==> src/rtl/spi_reg_bank_rw_if.sv <==
// SPI pad-side signal bundle for the register bank.
interface spi_reg_bank_rw_if;
  logic sclk_in;
  logic ncs_in;
  logic copi_in;
  logic cipo_out;
  logic cipo_oe;

  modport master (output sclk_in, ncs_in, copi_in, input cipo_out, cipo_oe);
  modport slave  (input sclk_in, ncs_in, copi_in, output cipo_out, cipo_oe);
endinterface

==> src/rtl/spi_reg_bank_rw.sv <==
// SPI-slave register bank: oversampled SPI frames write registers, read back on CIPO,
// and malformed frames are counted.
module spi_reg_bank_rw #(
  parameter int ADDR_W      = 7,
  parameter int DATA_W      = 8,
  parameter int NUM_REGS    = 5,
  parameter int SYNC_STAGES = 2,
  parameter logic [NUM_REGS*DATA_W-1:0] RESET_VALS = '0
) (
  input  logic                       clk,
  input  logic                       rst,
  spi_reg_bank_rw_if.slave           spi,
  output logic [NUM_REGS*DATA_W-1:0] regs_out,
  output logic [NUM_REGS-1:0]        wr_strobe,
  output logic [7:0]                 err_count
);
  localparam int FRAME_LEN = 1 + ADDR_W + DATA_W;
  localparam int CNT_W     = $clog2(FRAME_LEN + 2);
  localparam logic [CNT_W-1:0]  CNT_FRAME  = CNT_W'(FRAME_LEN);
  localparam logic [CNT_W-1:0]  CNT_OVER   = CNT_W'(FRAME_LEN + 1);
  localparam logic [CNT_W-1:0]  CNT_CMD    = CNT_W'(1 + ADDR_W);
  localparam logic [ADDR_W:0]   NUM_REGS_A = (ADDR_W+1)'(NUM_REGS);

  typedef enum logic [1:0] {WAIT_IDLE, IDLE, SHIFT, OVERRUN} state_t;
  state_t state_q, state_d;

  // Chains reset to 0 so a frame already in progress at reset release holds us in WAIT_IDLE.
  logic [SYNC_STAGES-1:0] ncs_sync, copi_sync;
  logic [SYNC_STAGES:0]   sclk_sync;
  logic                   ncs_prev, sclk_prev;

  always_ff @(posedge clk or posedge rst) begin
    if (rst) begin
      ncs_sync  <= '0;
      copi_sync <= '0;
      sclk_sync <= '0;
      ncs_prev  <= 1'b0;
      sclk_prev <= 1'b0;
    end else begin
      ncs_sync  <= {ncs_sync[SYNC_STAGES-2:0], spi.ncs_in};
      copi_sync <= {copi_sync[SYNC_STAGES-2:0], spi.copi_in};
      sclk_sync <= {sclk_sync[SYNC_STAGES-1:0], spi.sclk_in};
      ncs_prev  <= ncs_sync[SYNC_STAGES-1];
      sclk_prev <= sclk_sync[SYNC_STAGES];
    end
  end

  logic ncs_s, copi_s, ncs_fall, ncs_rise, sclk_rise, sclk_fall;
  assign ncs_s     = ncs_sync[SYNC_STAGES-1];
  assign copi_s    = copi_sync[SYNC_STAGES-1];
  assign ncs_fall  = ncs_prev & ~ncs_s;
  assign ncs_rise  = ~ncs_prev & ncs_s;
  assign sclk_rise = ~sclk_prev & sclk_sync[SYNC_STAGES];
  assign sclk_fall = sclk_prev & ~sclk_sync[SYNC_STAGES];

  logic [CNT_W-1:0]     bit_cnt, cnt_inc;
  logic [FRAME_LEN-1:0] rx;
  logic [DATA_W-1:0]    tx;
  assign cnt_inc = bit_cnt + CNT_W'(1);

  // Command word as it stands after the current rising edge is shifted in.
  logic [ADDR_W:0]   cmd;
  logic [ADDR_W-1:0] cmd_addr, f_addr;
  logic              cmd_rw, cmd_addr_ok, f_rw, f_addr_ok;
  logic [DATA_W-1:0] f_data, rd_word;
  assign cmd         = {rx[ADDR_W-1:0], copi_s};
  assign cmd_rw      = cmd[ADDR_W];
  assign cmd_addr    = cmd[ADDR_W-1:0];
  assign cmd_addr_ok = {1'b0, cmd_addr} < NUM_REGS_A;
  assign f_rw        = rx[FRAME_LEN-1];
  assign f_addr      = rx[FRAME_LEN-2 -: ADDR_W];
  assign f_data      = rx[DATA_W-1:0];
  assign f_addr_ok   = {1'b0, f_addr} < NUM_REGS_A;

  always_comb begin
    rd_word = '0;
    for (int unsigned i = 0; i < NUM_REGS; i++)
      if ({1'b0, cmd_addr} == (ADDR_W+1)'(i)) rd_word = regs_out[i*DATA_W +: DATA_W];
  end

  logic shift_en, commit;

  always_comb begin
    state_d  = state_q;
    shift_en = 1'b0;
    commit   = 1'b0;
    unique case (state_q)
      WAIT_IDLE: if (ncs_s) state_d = IDLE;
      IDLE:      if (ncs_fall) state_d = SHIFT;
      SHIFT: begin
        if (ncs_rise) begin
          state_d = IDLE;
          commit  = 1'b1;
        end else if (sclk_rise) begin
          shift_en = 1'b1;
          if (cnt_inc == CNT_OVER) state_d = OVERRUN;
        end
      end
      OVERRUN: begin
        if (ncs_rise) begin
          state_d = IDLE;
          commit  = 1'b1;
        end
      end
      default: state_d = WAIT_IDLE;
    endcase
  end

  logic frame_ok, frame_empty;
  assign frame_ok    = (state_q == SHIFT) && (bit_cnt == CNT_FRAME);
  assign frame_empty = (state_q == SHIFT) && (bit_cnt == '0);

  always_ff @(posedge clk or posedge rst) begin
    if (rst) begin
      state_q   <= WAIT_IDLE;
      bit_cnt   <= '0;
      rx        <= '0;
      tx        <= '0;
      regs_out  <= RESET_VALS;
      wr_strobe <= '0;
      err_count <= '0;
    end else begin
      state_q   <= state_d;
      wr_strobe <= '0;
      if (state_q == IDLE && ncs_fall) begin
        bit_cnt <= '0;
        rx      <= '0;
        tx      <= '0;
      end
      if (shift_en) begin
        rx      <= {rx[FRAME_LEN-2:0], copi_s};
        bit_cnt <= cnt_inc;
        if (cnt_inc == CNT_CMD) tx <= (!cmd_rw && cmd_addr_ok) ? rd_word : '0;
      end else if (state_q == SHIFT && !ncs_rise && sclk_fall && bit_cnt > CNT_CMD) begin
        tx <= {tx[DATA_W-2:0], 1'b0};
      end
      if (commit) begin
        if (frame_ok) begin
          if (f_rw && f_addr_ok) begin
            for (int unsigned i = 0; i < NUM_REGS; i++) begin
              if ({1'b0, f_addr} == (ADDR_W+1)'(i)) begin
                regs_out[i*DATA_W +: DATA_W] <= f_data;
                wr_strobe[i]                 <= 1'b1;
              end
            end
          end
        end else if (!frame_empty && err_count != 8'hFF) begin
          err_count <= err_count + 8'd1;
        end
      end
    end
  end

  assign spi.cipo_out = (state_q == SHIFT) ? tx[DATA_W-1] : 1'b0;
  assign spi.cipo_oe  = (state_q == SHIFT) || (state_q == OVERRUN);
endmodule

==> src/flat_wrapper.sv <==
// flat-port wrapper written by rule: the top's interface ports become plain ports
module spi_reg_bank_rw_flat 
#(
  parameter int ADDR_W      = 7,
  parameter int DATA_W      = 8,
  parameter int NUM_REGS    = 5,
  parameter int SYNC_STAGES = 2,
  parameter logic [NUM_REGS*DATA_W-1:0] RESET_VALS = '0
)
  (clk, rst, regs_out, wr_strobe, err_count, spi_sclk_in, spi_ncs_in, spi_copi_in, spi_cipo_out, spi_cipo_oe);
  spi_reg_bank_rw_if spi_i ();
  input  logic clk;
  input  logic rst;
  output logic [NUM_REGS*DATA_W-1:0] regs_out;
  output logic [NUM_REGS-1:0] wr_strobe;
  output logic [7:0] err_count;
  input wire logic [$bits(spi_i.sclk_in)-1:0] spi_sclk_in;
  input wire logic [$bits(spi_i.ncs_in)-1:0] spi_ncs_in;
  input wire logic [$bits(spi_i.copi_in)-1:0] spi_copi_in;
  output wire logic [$bits(spi_i.cipo_out)-1:0] spi_cipo_out;
  output wire logic [$bits(spi_i.cipo_oe)-1:0] spi_cipo_oe;
  assign spi_i.sclk_in = spi_sclk_in;
  assign spi_i.ncs_in = spi_ncs_in;
  assign spi_i.copi_in = spi_copi_in;
  assign spi_cipo_out = spi_i.cipo_out;
  assign spi_cipo_oe = spi_i.cipo_oe;
  spi_reg_bank_rw #(.ADDR_W(ADDR_W), .DATA_W(DATA_W), .NUM_REGS(NUM_REGS), .SYNC_STAGES(SYNC_STAGES), .RESET_VALS(RESET_VALS)) u_core (.clk(clk), .rst(rst), .spi(spi_i), .regs_out(regs_out), .wr_strobe(wr_strobe), .err_count(err_count));
endmodule
==> config.mk <==
export PLATFORM = asap7
export DESIGN_NAME = spi_reg_bank_rw_flat
export DESIGN_NICKNAME = d
export VERILOG_FILES = /design/src/rtl/spi_reg_bank_rw_if.sv /design/src/rtl/spi_reg_bank_rw.sv /design/src/flat_wrapper.sv
export SDC_FILE = /design/constraint.sdc
export NUM_CORES = 1
export LEC_CHECK = 0
export BUFFER_PORTS_ARGS = -buffer_cell BUFx2_ASAP7_75t_R
export CORE_ASPECT_RATIO = 0.8
export CORE_MARGIN = 2
export CORE_UTILIZATION = 40
export CORNER = WC
export DETAILED_ROUTE_END_ITERATION = 8
export SETUP_SLACK_MARGIN = 30.0
export SLEW_MARGIN = 20
export SYNTH_ARGS = -nofsm -noshare
export SYNTH_HDL_FRONTEND = slang
export SYNTH_SLANG_ARGS = --single-unit
==> constraint.sdc <==
# times in ps, capacitances in fF
create_clock -name clk -period 570 [get_ports clk]
set_input_delay 85.5 -clock clk [delete_from_list [all_inputs] [get_ports clk]]
set_output_delay 85.5 -clock clk [all_outputs]
set_load 2 [all_outputs]
=== Yosys cells after proc, flatten, opt, wreduce, memory -nomap -nowiden ===
Index checks and enable logic that the tools add are counted.

* Output and inout port bits: 55
* Input bits: 5
* Bits in latches: 0
* Bits in writable memories: 0
* Word-level logic and storage cells: 111
* Register bits after elaboration: 93
* Bits in read-only memories: 0
* Memories: 0

* $add $sub $neg: 2
* Bitwise logic cells: 9
* Equality and inequality tests: 20
* $mul: 0
* Shifts and indexed selects: 0
* Reductions and logical operators: 26
* Divide/modulo/power cells: 0
* Magnitude comparators: 3
* Multiplexer cells: 35

{| class="wikitable"
|+ Operators by type and width
! operator !! count
|-
| 2-to-1 mux 8 bit || 10
|-
| 2-to-1 mux 16 bit || 2
|-
| == test 7 x 2 -> 1 bit, second input constant || 4
|-
| 2-to-1 mux 5 bit || 5
|-
| AND reduction 4 bit || 5
|-
| == test 7 x 1 -> 1 bit, second input constant || 2
|-
| == test 7 x 3 -> 1 bit, second input constant || 2
|-
| logical NOT 7 bit || 2
|-
| < comparator 7 x 3 -> 1 bit, second input constant || 2
|-
| 2-to-1 mux 2 bit || 6
|-
| 2-to-1 mux 1 bit || 11
|-
| == test 5 bit, second input constant || 2
|-
| logical AND 1 bit || 9
|-
| adder 8 x 1 -> 8 bit, second input constant || 1
|-
| != test 8 bit, second input constant || 1
|-
| case mux 2 bit (4 select lines) || 1
|-
| != test 2 x 1 -> 1 bit, second input constant || 3
|-
| != test 3 x 1 -> 1 bit, second input constant || 2
|-
| adder 5 x 1 -> 5 bit, second input constant || 1
|-
| == test 5 x 4 -> 1 bit, second input constant || 1
|-
| > comparator 5 x 4 -> 1 bit, second input constant || 1
|-
| logical NOT 5 bit || 1
|-
| inverter 1 bit || 5
|-
| AND reduction 5 bit || 1
|-
| 9 further kinds || 15
|}

=== Logic depth before layout (Yosys ltp) ===
Gate-level depths: netlist of the first run.

* Word-level depth: 9
* Gate-level depth with buffers: 8
* Mapped depth without buffers: 5

=== Worst setup path after synthesis of the first run ===
No wires, ideal clock.

* Path type: register to register
* From: reg u_core.state_q[1]
* To: reg u_core.regs_out[33]
* Period minus slack after synthesis: 436.7 ps
* Path slack: 133.3 ps
* Cell stages (with the launch flop): 6
* Data arrival time: 402.3 ps
* Setup time: 34.4 ps
* Cells stage by stage: DFFASRHQNx1 > INVx1 > AND5x2 > NAND3x1 > NOR2x2 > OA21x2

* Word-level cells in the longest chain between the ends: 4
* Elaborated cells between the ends (all ways): 6
* Those cells by class: eq/ne (2); mux (1); reduce/logical (3)

{| class="wikitable"
|+ Ends and longest elaborated chain
! what !! RTL line !! text
|-
| start: declaration || spi_reg_bank_rw.sv:25 || <nowiki>state_t state_q, state_d;</nowiki>
|-
| start signal: assignment || spi_reg_bank_rw.sv:123 || <nowiki>state_q <= state_d;</nowiki>
|-
| == test 2 bit, on equally long branches || spi_reg_bank_rw.sv:87, spi_reg_bank_rw.sv:110 ||
|-
| OR reduction 2 bit (no line) || n/a ||
|-
| 2-to-1 mux 1 bit || n/a ||
|-
| AND reduction 4 bit (no line) * || n/a ||
|-
| end signal: indexed assignment || spi_reg_bank_rw.sv:142 || <nowiki>regs_out[i*DATA_W +: DATA_W] <= f_data;</nowiki>
|-
| end: declaration || spi_reg_bank_rw.sv:13 || <nowiki>output logic [NUM_REGS*DATA_W-1:0] regs_out,</nowiki>
|}

Every way passes the cells marked *; elsewhere a longest branch is shown, timed or not.
A chain may end at the register's enable or synchronous reset.

=== Worst setup path in the final report of the first run ===
* From: reg u_core.state_q[1]
* To: reg u_core.regs_out[15]

Same word-level chain as after synthesis.

==> results of run 1 <==
-- area by class of cell --
| type | instances | area [um2] | share of cell area [%] |
|---|---|---|---|
| multi-input combinational | 298 | 32.4 | 37.5 |
| timing repair buffer | 88 | 7.01 | 8.12 |
| inverter | 73 | 3.24 | 3.75 |
| clock inverter | 5 | 0.510 | 0.591 |
| tap | 88 | 2.57 | 2.97 |
| tie | 93 | 4.07 | 4.71 |
| sequential | 93 | 35.3 | 40.8 |
| clock buffer | 11 | 1.30 | 1.50 |
-- cells in the mapped netlist (all sizes together) (3+ instances only) --
library cell and number:
INV 73, DFFASRHQN 93, OR4 8, NOR2 12
AOI221 7, AO21 25, BUF 34, NAND2 25
AND2 10, OA21 47, NAND3 3, OAI21 33
AOI21 38, AND4 8, AND3 12, OR2 4
OR3 36, AND5 3, XNOR2 5, OA211 16
-- path summary, 6_finish.rpt --
check,startpoint,endpoint,slack (ps),cells after the start
worst min register to register,u_core.sclk_sync[1],u_core.sclk_sync[2],63,1
worst min-delay path,rst,u_core.err_count[2],19,3
min in group clk,spi_copi_in,u_core.copi_sync[0],32,3
worst max-delay path,u_core.state_q[1],u_core.regs_out[15],65,5
max in group asynchronous,rst,u_core.wr_strobe[1],463,4
worst max register to register,u_core.state_q[1],u_core.regs_out[15],65,5
-- stage by stage --
stage          util (%)  instances
6_report           48.1        749
2_1_floorplan         -        591
5_1_grt            48.1        749
3_3_place_gp       46.4        724
3_5_place_dp       46.4        724
4_1_cts            47.5        743
-- kinds of logic (layout without fill, tap and decap cells) --
group | count (synthesis) | count (layout) | share of synthesized area, %
AO/OA/AOI/OAI | 170 | 170 | 26.0
AND/OR/NAND/NOR | 123 | 123 | 16.7
buffers and inverters | 107 | 177 | 8.46
flip-flops | 93 | 93 | 47.7
XOR/XNOR | 5 | 5 | 1.08
other | 1 | 93 | 0.0591
-- power breakdown --
part	internal [uW]	total (uW)	switching [uW]
clock	37.2	90.9	53.6
sequential	108	119	10.7
combinational	30.0	69.9	39.1
-- sequential cells by signal, summed over array words and instances, names as in the netlist, 2 cells and up --
| register | count |
|---|---|
| u_core.regs_out | 40 |
| u_core.bit_cnt | 5 |
| u_core.copi_sync | 2 |
| u_core.sclk_sync | 3 |
| u_core.err_count | 8 |
| u_core.wr_strobe | 5 |
| u_core.state_q | 2 |
| u_core.rx | 16 |
| u_core.tx | 8 |
| u_core.ncs_sync | 2 |
-- per-layer routing --
metal	part of all wire (%)	vias to the layer above	wire, um
M1	-	1909	-
M2	43	2992	712
M3	46	278	758
M4	8.2	49	135
M5	2.7	0	45
M6	0	0	0
M7	0	-	0
-- tightest hold or removal path, stage by stage --
cell and delay [ps]:
BUFx2 23, BUFx2 30, INVx4 23
-- timing repair --
action                                  in CTS  in global routing
hold endpoints to repair                     3                 10
endpoints found under the setup margin       0                  0
setup buffers                                0                  0
hold buffers                                 3                  4
==> reports/summary.txt, run 1 <==
Fin Hold WS -> 18.8 ps
fin area -> 86.3 um2
Worst path max stage delay -> 130 ps
RSZ-0062 raised after global routing -> false
slowest CP cell -> DFFASRHQNx1
Synth cell types -> 33
final-layout fill cell count -> 954
Clock Path Buffers -> 2
M4 GRT Util -> 2.11%
H-tree depth -> 3
post-synthesis cell count -> 499
fin crit period -> 505 ps
Leak -> 0.959 uW
WP buf/inv -> 1
post-CTS sizing -> 0
most area-consuming cells after synthesis -> DFFASRHQNx1 48%, OA21x2 6.5%, AOI21x1 6.0%, OAI21x1 5.2%, INVx1 4.3%
Finish-stage setup viols -> 0
area grow syn2layout -> 16.8%
gr usage total -> 6.42%
WL/cell -> 2.20 um
final wirelength -> 1.65 mm
Final Max Tran Viols -> 0
DIE WIDTH -> 19.2 um
die height -> 16.2 um
Mapped Area -> 74.0 um2
final clock skew -> 8.24 ps
Die Footprint -> 310 um2
final worst-path cycle share -> 88.6%
critical path cell sequence -> INVx1 > AND5x2 > AND3x1 > NAND2x2 > AOI21x1
Max-Cap Viols -> 0
CTS tree -> built
grt total ovfl -> 0
run status -> finished, final reports clean
worst hold path class -> in -> async
share of cells above drive strength 1 -> 30.0%
CTS sink count -> 93
# port buffers -> 59
RePlAce Congestion -> 0.590
Slew @ Worst Pin -> 233 ps
Final WS setup -> 65.2 ps
grt M2 use -> 16.4%
TritonCTS Buffers -> 9
Worst Path Arrival -> 569 ps
Post-DP HPWL -> 1.24 mm
DP Area -> 83.4 um2
crit path max fanout -> 9
Relative slew margins -> 27.1%
most frequent cells in the layout -> 93 x DFFASRHQNx1, 93 x TIEHIx1, 83 x BUFx2
busiest grt layer -> M2
Post-synth top flop -> DFFASRHQNx1
ANT cells -> 0
drt initial violations -> 106
YS warnings -> 1
Worst-path clk slew -> 43 ps
DR vias -> 5228
CP Class -> reg -> reg
# IOs -> 60
DRT Pass-1 Iters -> 2
clock network latency to the later pin of the worst-skew pair -> 98 ps
first-pass GRT wire length -> 2.56 mm
WP data required -> 635 ps
Final Hold Vio Count -> 0
asr flop ratio synth -> 100%
area of the core -> 180 um2
final setup TNS -> 0 ps
pwr/cell area -> 3240 nW/um2
f_max -> 1980 MHz
startpoint types -> flop
DRC viols -> 0
vias per cell -> 6.98
maximum number of pins on one net before global-route repair -> 70
ANT nets after route -> 0
CTS Root Cell -> BUFx4
worst slack at placement -> 78.4 ps
FP Rows -> 44
CP top delay family -> simple AND/OR/NAND/NOR gates
#FFs+latches synth -> 93
Starting Density -> 41.2%
sequential fraction of the synthesis area -> 47.7%
Power Total -> 280 uW
leading area contributor after synthesis -> DFFASRHQNx1
peak supply drop -> 0.00128 V
vias in the first global route -> 4646
post-layout net count -> 661
area share of the largest cell type after synthesis -> 47.7%
Synth Area per Inst -> 0.148 um2
Worst setup EP type -> flop
M3 Track Usage GR -> 11.4%
Power figures use the tool's default switching activity.
==> run 2: changes to the inputs <==
Settings changed: PLACE_DENSITY_LB_ADDON set to 0.15.
==> run 2 against run 1 <==
Flip-flop and latch count unchanged. Sequential power about the same. Clock power is 0.8% higher. Global-route usage up 0.099 points. Maximum frequency is 1.8% lower. Critical endpoint is now u_core.regs_out[1]. Largest cell class unchanged. Largest power group unchanged.
==> reports/summary.txt, run 2 (same netlist as run 1, synthesis figures left out) <==
run status -> finished, final reports clean
slowest CP cell -> DFFASRHQNx1
first-pass GRT wire length -> 2.56 mm
Clock Path Buffers -> 2
Worst Path Arrival -> 585 ps
# IOs -> 60
Largest Register -> u_core.regs_out
CTS sink count -> 93
final-layout fill cell count -> 962
M3 WL -> 755 um
DRT Pass-1 Iters -> 4
top flop regs -> u_core.regs_out (40), u_core.rx (16)
Post-DP HPWL -> 1.23 mm
RePlAce Congestion -> 0.593
f_max -> 1950 MHz
ANT nets after route -> 0
startpoint types -> flop
Clock power frac -> 32.6%
busiest grt layer -> M2
Seq pwr share -> 42.2%
worst hold path class -> in -> reg
critical path cell sequence -> INVx1 > OR4x1 > OR3x1 > NOR2x2 > OA21x2
crit path max fanout -> 18
grt M2 use -> 16.5%
pwr/cell area -> 3250 nW/um2
Sw Share -> 36.5%
Largest register FFs -> 40
Slew @ Worst Pin -> 238 ps
placed cells -> 723
share of cells above drive strength 1 -> 29.7%
Final Hold Vio Count -> 0
Final Max Tran Viols -> 0
M2 WL -> 706 um
final wirelength -> 1.66 mm
internal power -> 177 uW
Die Footprint -> 310 um2
Comb power frac -> 25.2%
area grow syn2layout -> 16.7%
drt initial violations -> 116
FP Rows -> 44
# port buffers -> 59
CTS tree -> built
Leak -> 0.960 uW
area of the core -> 180 um2
fin crit period -> 514 ps
Switch Pwr -> 103 uW
DRC viols -> 0
RSZ-0062 raised after global routing -> false
ANT cells -> 0
Setup Fix Bufs, Post-CTS -> 0
die height -> 16.2 um
WP data required -> 641 ps
CTS Hold Bufs -> 3
M4 GRT Util -> 2.38%
DR vias -> 5238
H-tree depth -> 3
Final Util -> 48.0%
Max-Cap Viols -> 0
final clock skew -> 7.54 ps
WL/cell -> 2.22 um
Worst path max stage delay -> 128 ps
grt total ovfl -> 0
peak supply drop -> 0.00150 V
CP Class -> reg -> reg
M3 Track Usage GR -> 11.7%
TritonCTS Buffers -> 9
Starting Density -> 41.2%
gr usage total -> 6.52%
Non-Filler Instances -> 747
clock network latency to the later pin of the worst-skew pair -> 99 ps
vias in the first global route -> 4568
Worst setup EP type -> flop
final setup TNS -> 0 ps
DIE WIDTH -> 19.2 um
CTS Root Cell -> BUFx4
Finish-stage setup viols -> 0
post-layout net count -> 659
vias per cell -> 7.01
most frequent cells in the layout -> 93 x DFFASRHQNx1, 93 x TIEHIx1, 80 x BUFx2
post-CTS sizing -> 0
maximum number of pins on one net before global-route repair -> 66
DR WL M4 -> 150 um
Relative slew margins -> 25.7%
Worst-path clk slew -> 43 ps
final worst-path cycle share -> 90.1%
## run 2: cell count changes in the layout (fill, tap and decap cells not counted), sizes merged
cell / delta
BUF: -1
INV: -1
## run 2: through the flow
step / power [uW] / instance area [um2] / hold WS (ps) / worst slack (ps)
after CTS: 281 / 85.4 / 3.86 / 59.6
after detailed placement: 191 / 83.4 / 68.5 / 65.3
after global routing: 292 / 86.3 / 0.247 / 38.4
after global placement: 190 / 83.4 / 67.6 / 70.4
final: 281 / 86.3 / 7.34 / 56.2
after floorplan: 179 / 78.0 / 66.6 / 50.6
## run 2: final cells by class
class | instances | area, um2 | share of cell area, %
clock inverter | 4 | 0.365 | 0.423
clock buffer | 12 | 1.44 | 1.67
tie | 93 | 4.07 | 4.72
sequential | 93 | 35.3 | 40.9
inverter | 73 | 3.24 | 3.75
multi-input combinational | 298 | 32.4 | 37.6
tap | 88 | 2.57 | 2.97
timing repair buffer | 86 | 6.94 | 8.04
## run 2: power groups by stage
stage | Combinational, uW | Clock (uW) | Sequential, uW
2_1_floorplan | 60.1 | 0 | 119
3_3_place_gp | 68.3 | 0 | 121
3_5_place_dp | 69.2 | 0 | 122
4_1_cts | 69.6 | 93.2 | 119
5_1_grt | 75.3 | 97.5 | 119
6_report | 70.6 | 91.6 | 119
## run 2: final timing paths
kind | from | to | slack (ps) | cells after the start
max | u_core.ncs_prev | u_core.regs_out[1] | 56 | 5
max reg2reg | u_core.ncs_prev | u_core.regs_out[1] | 56 | 5
min in group asynchronous | rst | u_core.copi_sync[1] | 21 | 3
min | spi_copi_in | u_core.copi_sync[0] | 7 | 2
max in group asynchronous | rst | u_core.regs_out[1] | 399 | 5
min reg2reg | u_core.sclk_sync[1] | u_core.sclk_sync[2] | 63 | 1
## run 2: critical path, delay by kind of cell, from the launching register on
kind / cells / cell delay (ps)
buffers and inverters: 1 / 32
flip-flops: 1 / 128
AO/OA/AOI/OAI: 1 / 51
AND/OR/NAND/NOR: 3 / 272
## run 2: metal layers
layer,share of wire [%],up-vias
M2,43,2969
M4,9.1,59
M6,0,0
M5,2.7,0
M3,46,304
M1,-,1906
M7,0,-
==> run 3: changes to the inputs <==
--- a/config.mk
+++ b/config.mk
@@ -13,4 +13,5 @@
 export DETAILED_ROUTE_END_ITERATION = 8
 export PLACE_DENSITY_LB_ADDON = 0.15
+export RECOVER_POWER = 100
 export SETUP_SLACK_MARGIN = 30.0
 export SLEW_MARGIN = 20
==> constraint.sdc (replaced) <==
# times in ps, capacitances in fF
create_clock -name clk -period 570 [get_ports clk]
set_input_delay 85.5 -clock clk [delete_from_list [all_inputs] [get_ports clk]]
set_output_delay 85.5 -clock clk [all_outputs]
set_load 1 [all_outputs]
==> run 3 against run 2 <==
Wire length is 0.18% higher. Clock power is essentially flat. Register-to-register slack got worse by 5 ps. Cell count unchanged. Sequential share of layout area rose by 0.33 points. Combinational power down 3.8%. Largest cell class unchanged. Total power shrank 0.91%. Critical path type unchanged. Die area unchanged. Highest routed layer unchanged. Clock skew down 0.10 ps.
==> reports/summary.txt, run 3 (same netlist as run 1, synthesis figures left out) <==
Largest Register -> u_core.regs_out
Max-Cap Viols -> 0
DIE WIDTH -> 19.2 um
worst hold path class -> in -> reg
H-tree depth -> 3
drt initial violations -> 110
fin area -> 85.6 um2
first-pass GRT wire length -> 2.56 mm
internal power -> 176 uW
ANT nets after route -> 0
critical path cell sequence -> INVx1 > AND5x2 > AND3x1 > NAND2x1 > OA21x2
f_max -> 1930 MHz
WP buf/inv -> 1
final wirelength -> 1.66 mm
post-CTS sizing -> 0
RSZ-0062 raised after global routing -> false
maximum number of pins on one net before global-route repair -> 66
DP Area -> 83.4 um2
DRT Pass-1 Iters -> 4
M3 WL -> 765 um
vias in the first global route -> 4568
Switch Pwr -> 101 uW
final clock skew -> 7.43 ps
# port buffers -> 59
CTS tree -> built
Finish-stage setup viols -> 0
pwr/cell area -> 3250 nW/um2
peak supply drop -> 0.00148 V
DR WL M4 -> 161 um
share of cells above drive strength 1 -> 29.4%
Final WS setup -> 51.1 ps
DR vias -> 5199
startpoint types -> flop
Die Footprint -> 310 um2
R2R Setup Slk -> 51 ps
Relative slew margins -> 26.4%
clock network latency to the later pin of the worst-skew pair -> 98 ps
CP Class -> reg -> reg
die height -> 16.2 um
final setup TNS -> 0 ps
fin crit period -> 519 ps
final worst-path cycle share -> 91.0%
TritonCTS Buffers -> 9
grt total ovfl -> 0
M2 WL -> 691 um
crit path max fanout -> 9
Final Hold Vio Count -> 0
Starting Density -> 41.2%
RePlAce Congestion -> 0.593
slowest CP cell -> DFFASRHQNx1
Worst setup EP type -> flop
ANT cells -> 0
CTS Root Cell -> BUFx4
most frequent cells in the layout -> 93 x DFFASRHQNx1, 93 x TIEHIx1, 85 x BUFx2
gr usage total -> 6.52%
area of the core -> 180 um2
run status -> finished, final reports clean
Leak -> 0.941 uW
Slew @ Worst Pin -> 235 ps
CTS sink count -> 93
WL/cell -> 2.22 um
Clock Path Buffers -> 2
Final Max Tran Viols -> 0
area grow syn2layout -> 15.7%
Worst-path clk slew -> 43 ps
Largest register FFs -> 40
Post-DP HPWL -> 1.23 mm
FP Rows -> 44
Worst path max stage delay -> 128 ps
Seq pwr share -> 42.6%
DRC viols -> 0
Comb power frac -> 24.4%
CP top delay family -> simple AND/OR/NAND/NOR gates
Worst Path Arrival -> 610 ps
top flop regs -> u_core.regs_out (40), u_core.rx (16)
Sw Share -> 36.3%
Fin Hold WS -> 7.90 ps
worst slack at placement -> 65.3 ps
Clock power frac -> 33.0%
Power Total -> 278 uW
post-layout net count -> 659
WP data required -> 662 ps
Setup Fix Bufs, Post-CTS -> 0
vias per cell -> 6.96
# IOs -> 60
-- run 3: final timing paths --
path	startpoint	endpoint	depth (start not counted)
min in group asynchronous	rst	u_core.copi_sync[1]	3
max in group asynchronous	rst	u_core.regs_out[3]	5
setup reg to reg	u_core.state_q[1]	u_core.regs_out[9]	5
setup / recovery	u_core.state_q[1]	u_core.regs_out[9]	5
hold / removal	spi_copi_in	u_core.copi_sync[0]	2
hold reg to reg	u_core.sclk_sync[1]	u_core.sclk_sync[2]	1
-- run 3: metrics by stage --
stage | utilization, % | instances
after floorplan | - | 591
after global placement | 46.4 | 723
after detailed placement | 46.4 | 723
after CTS | 47.5 | 742
after global routing | 47.6 | 747
final | 47.6 | 747
-- run 3: layout make-up --
class / count / area [um2]
clock inverters: 4 / 0.365
tie cells: 93 / 4.07
clock buffers: 12 / 1.44
repair buffers: 86 / 6.34
inverters: 73 / 3.19
fillers: 971 / 94.1
well taps: 88 / 2.57
flip-flops and latches: 93 / 35.3
multi-input cells: 298 / 32.3
-- run 3: per-layer routing --
metal / track usage (%) / share of wire [%]
M2: 16.5 / 42
M3: 11.7 / 46
M4: 2.38 / 9.7
M5: 1.34 / 2.5
M6: 0 / 0
M7: 0 / 0
-- run 3: power groups by stage --
stage,clock [uW],sequential (uW),combinational [uW]
after floorplan,0,119,58.6
after global placement,0,121,66.8
after detailed placement,0,122,67.7
after CTS,93.2,119,68.1
after global routing,97.5,119,72.5
final,91.7,119,67.9
-- run 3: timing repair --
action                                 4_1_cts  5_1_grt
endpoints found under the hold margin        3       13
setup endpoints to repair                    0        0
hold buffers                                 3        3
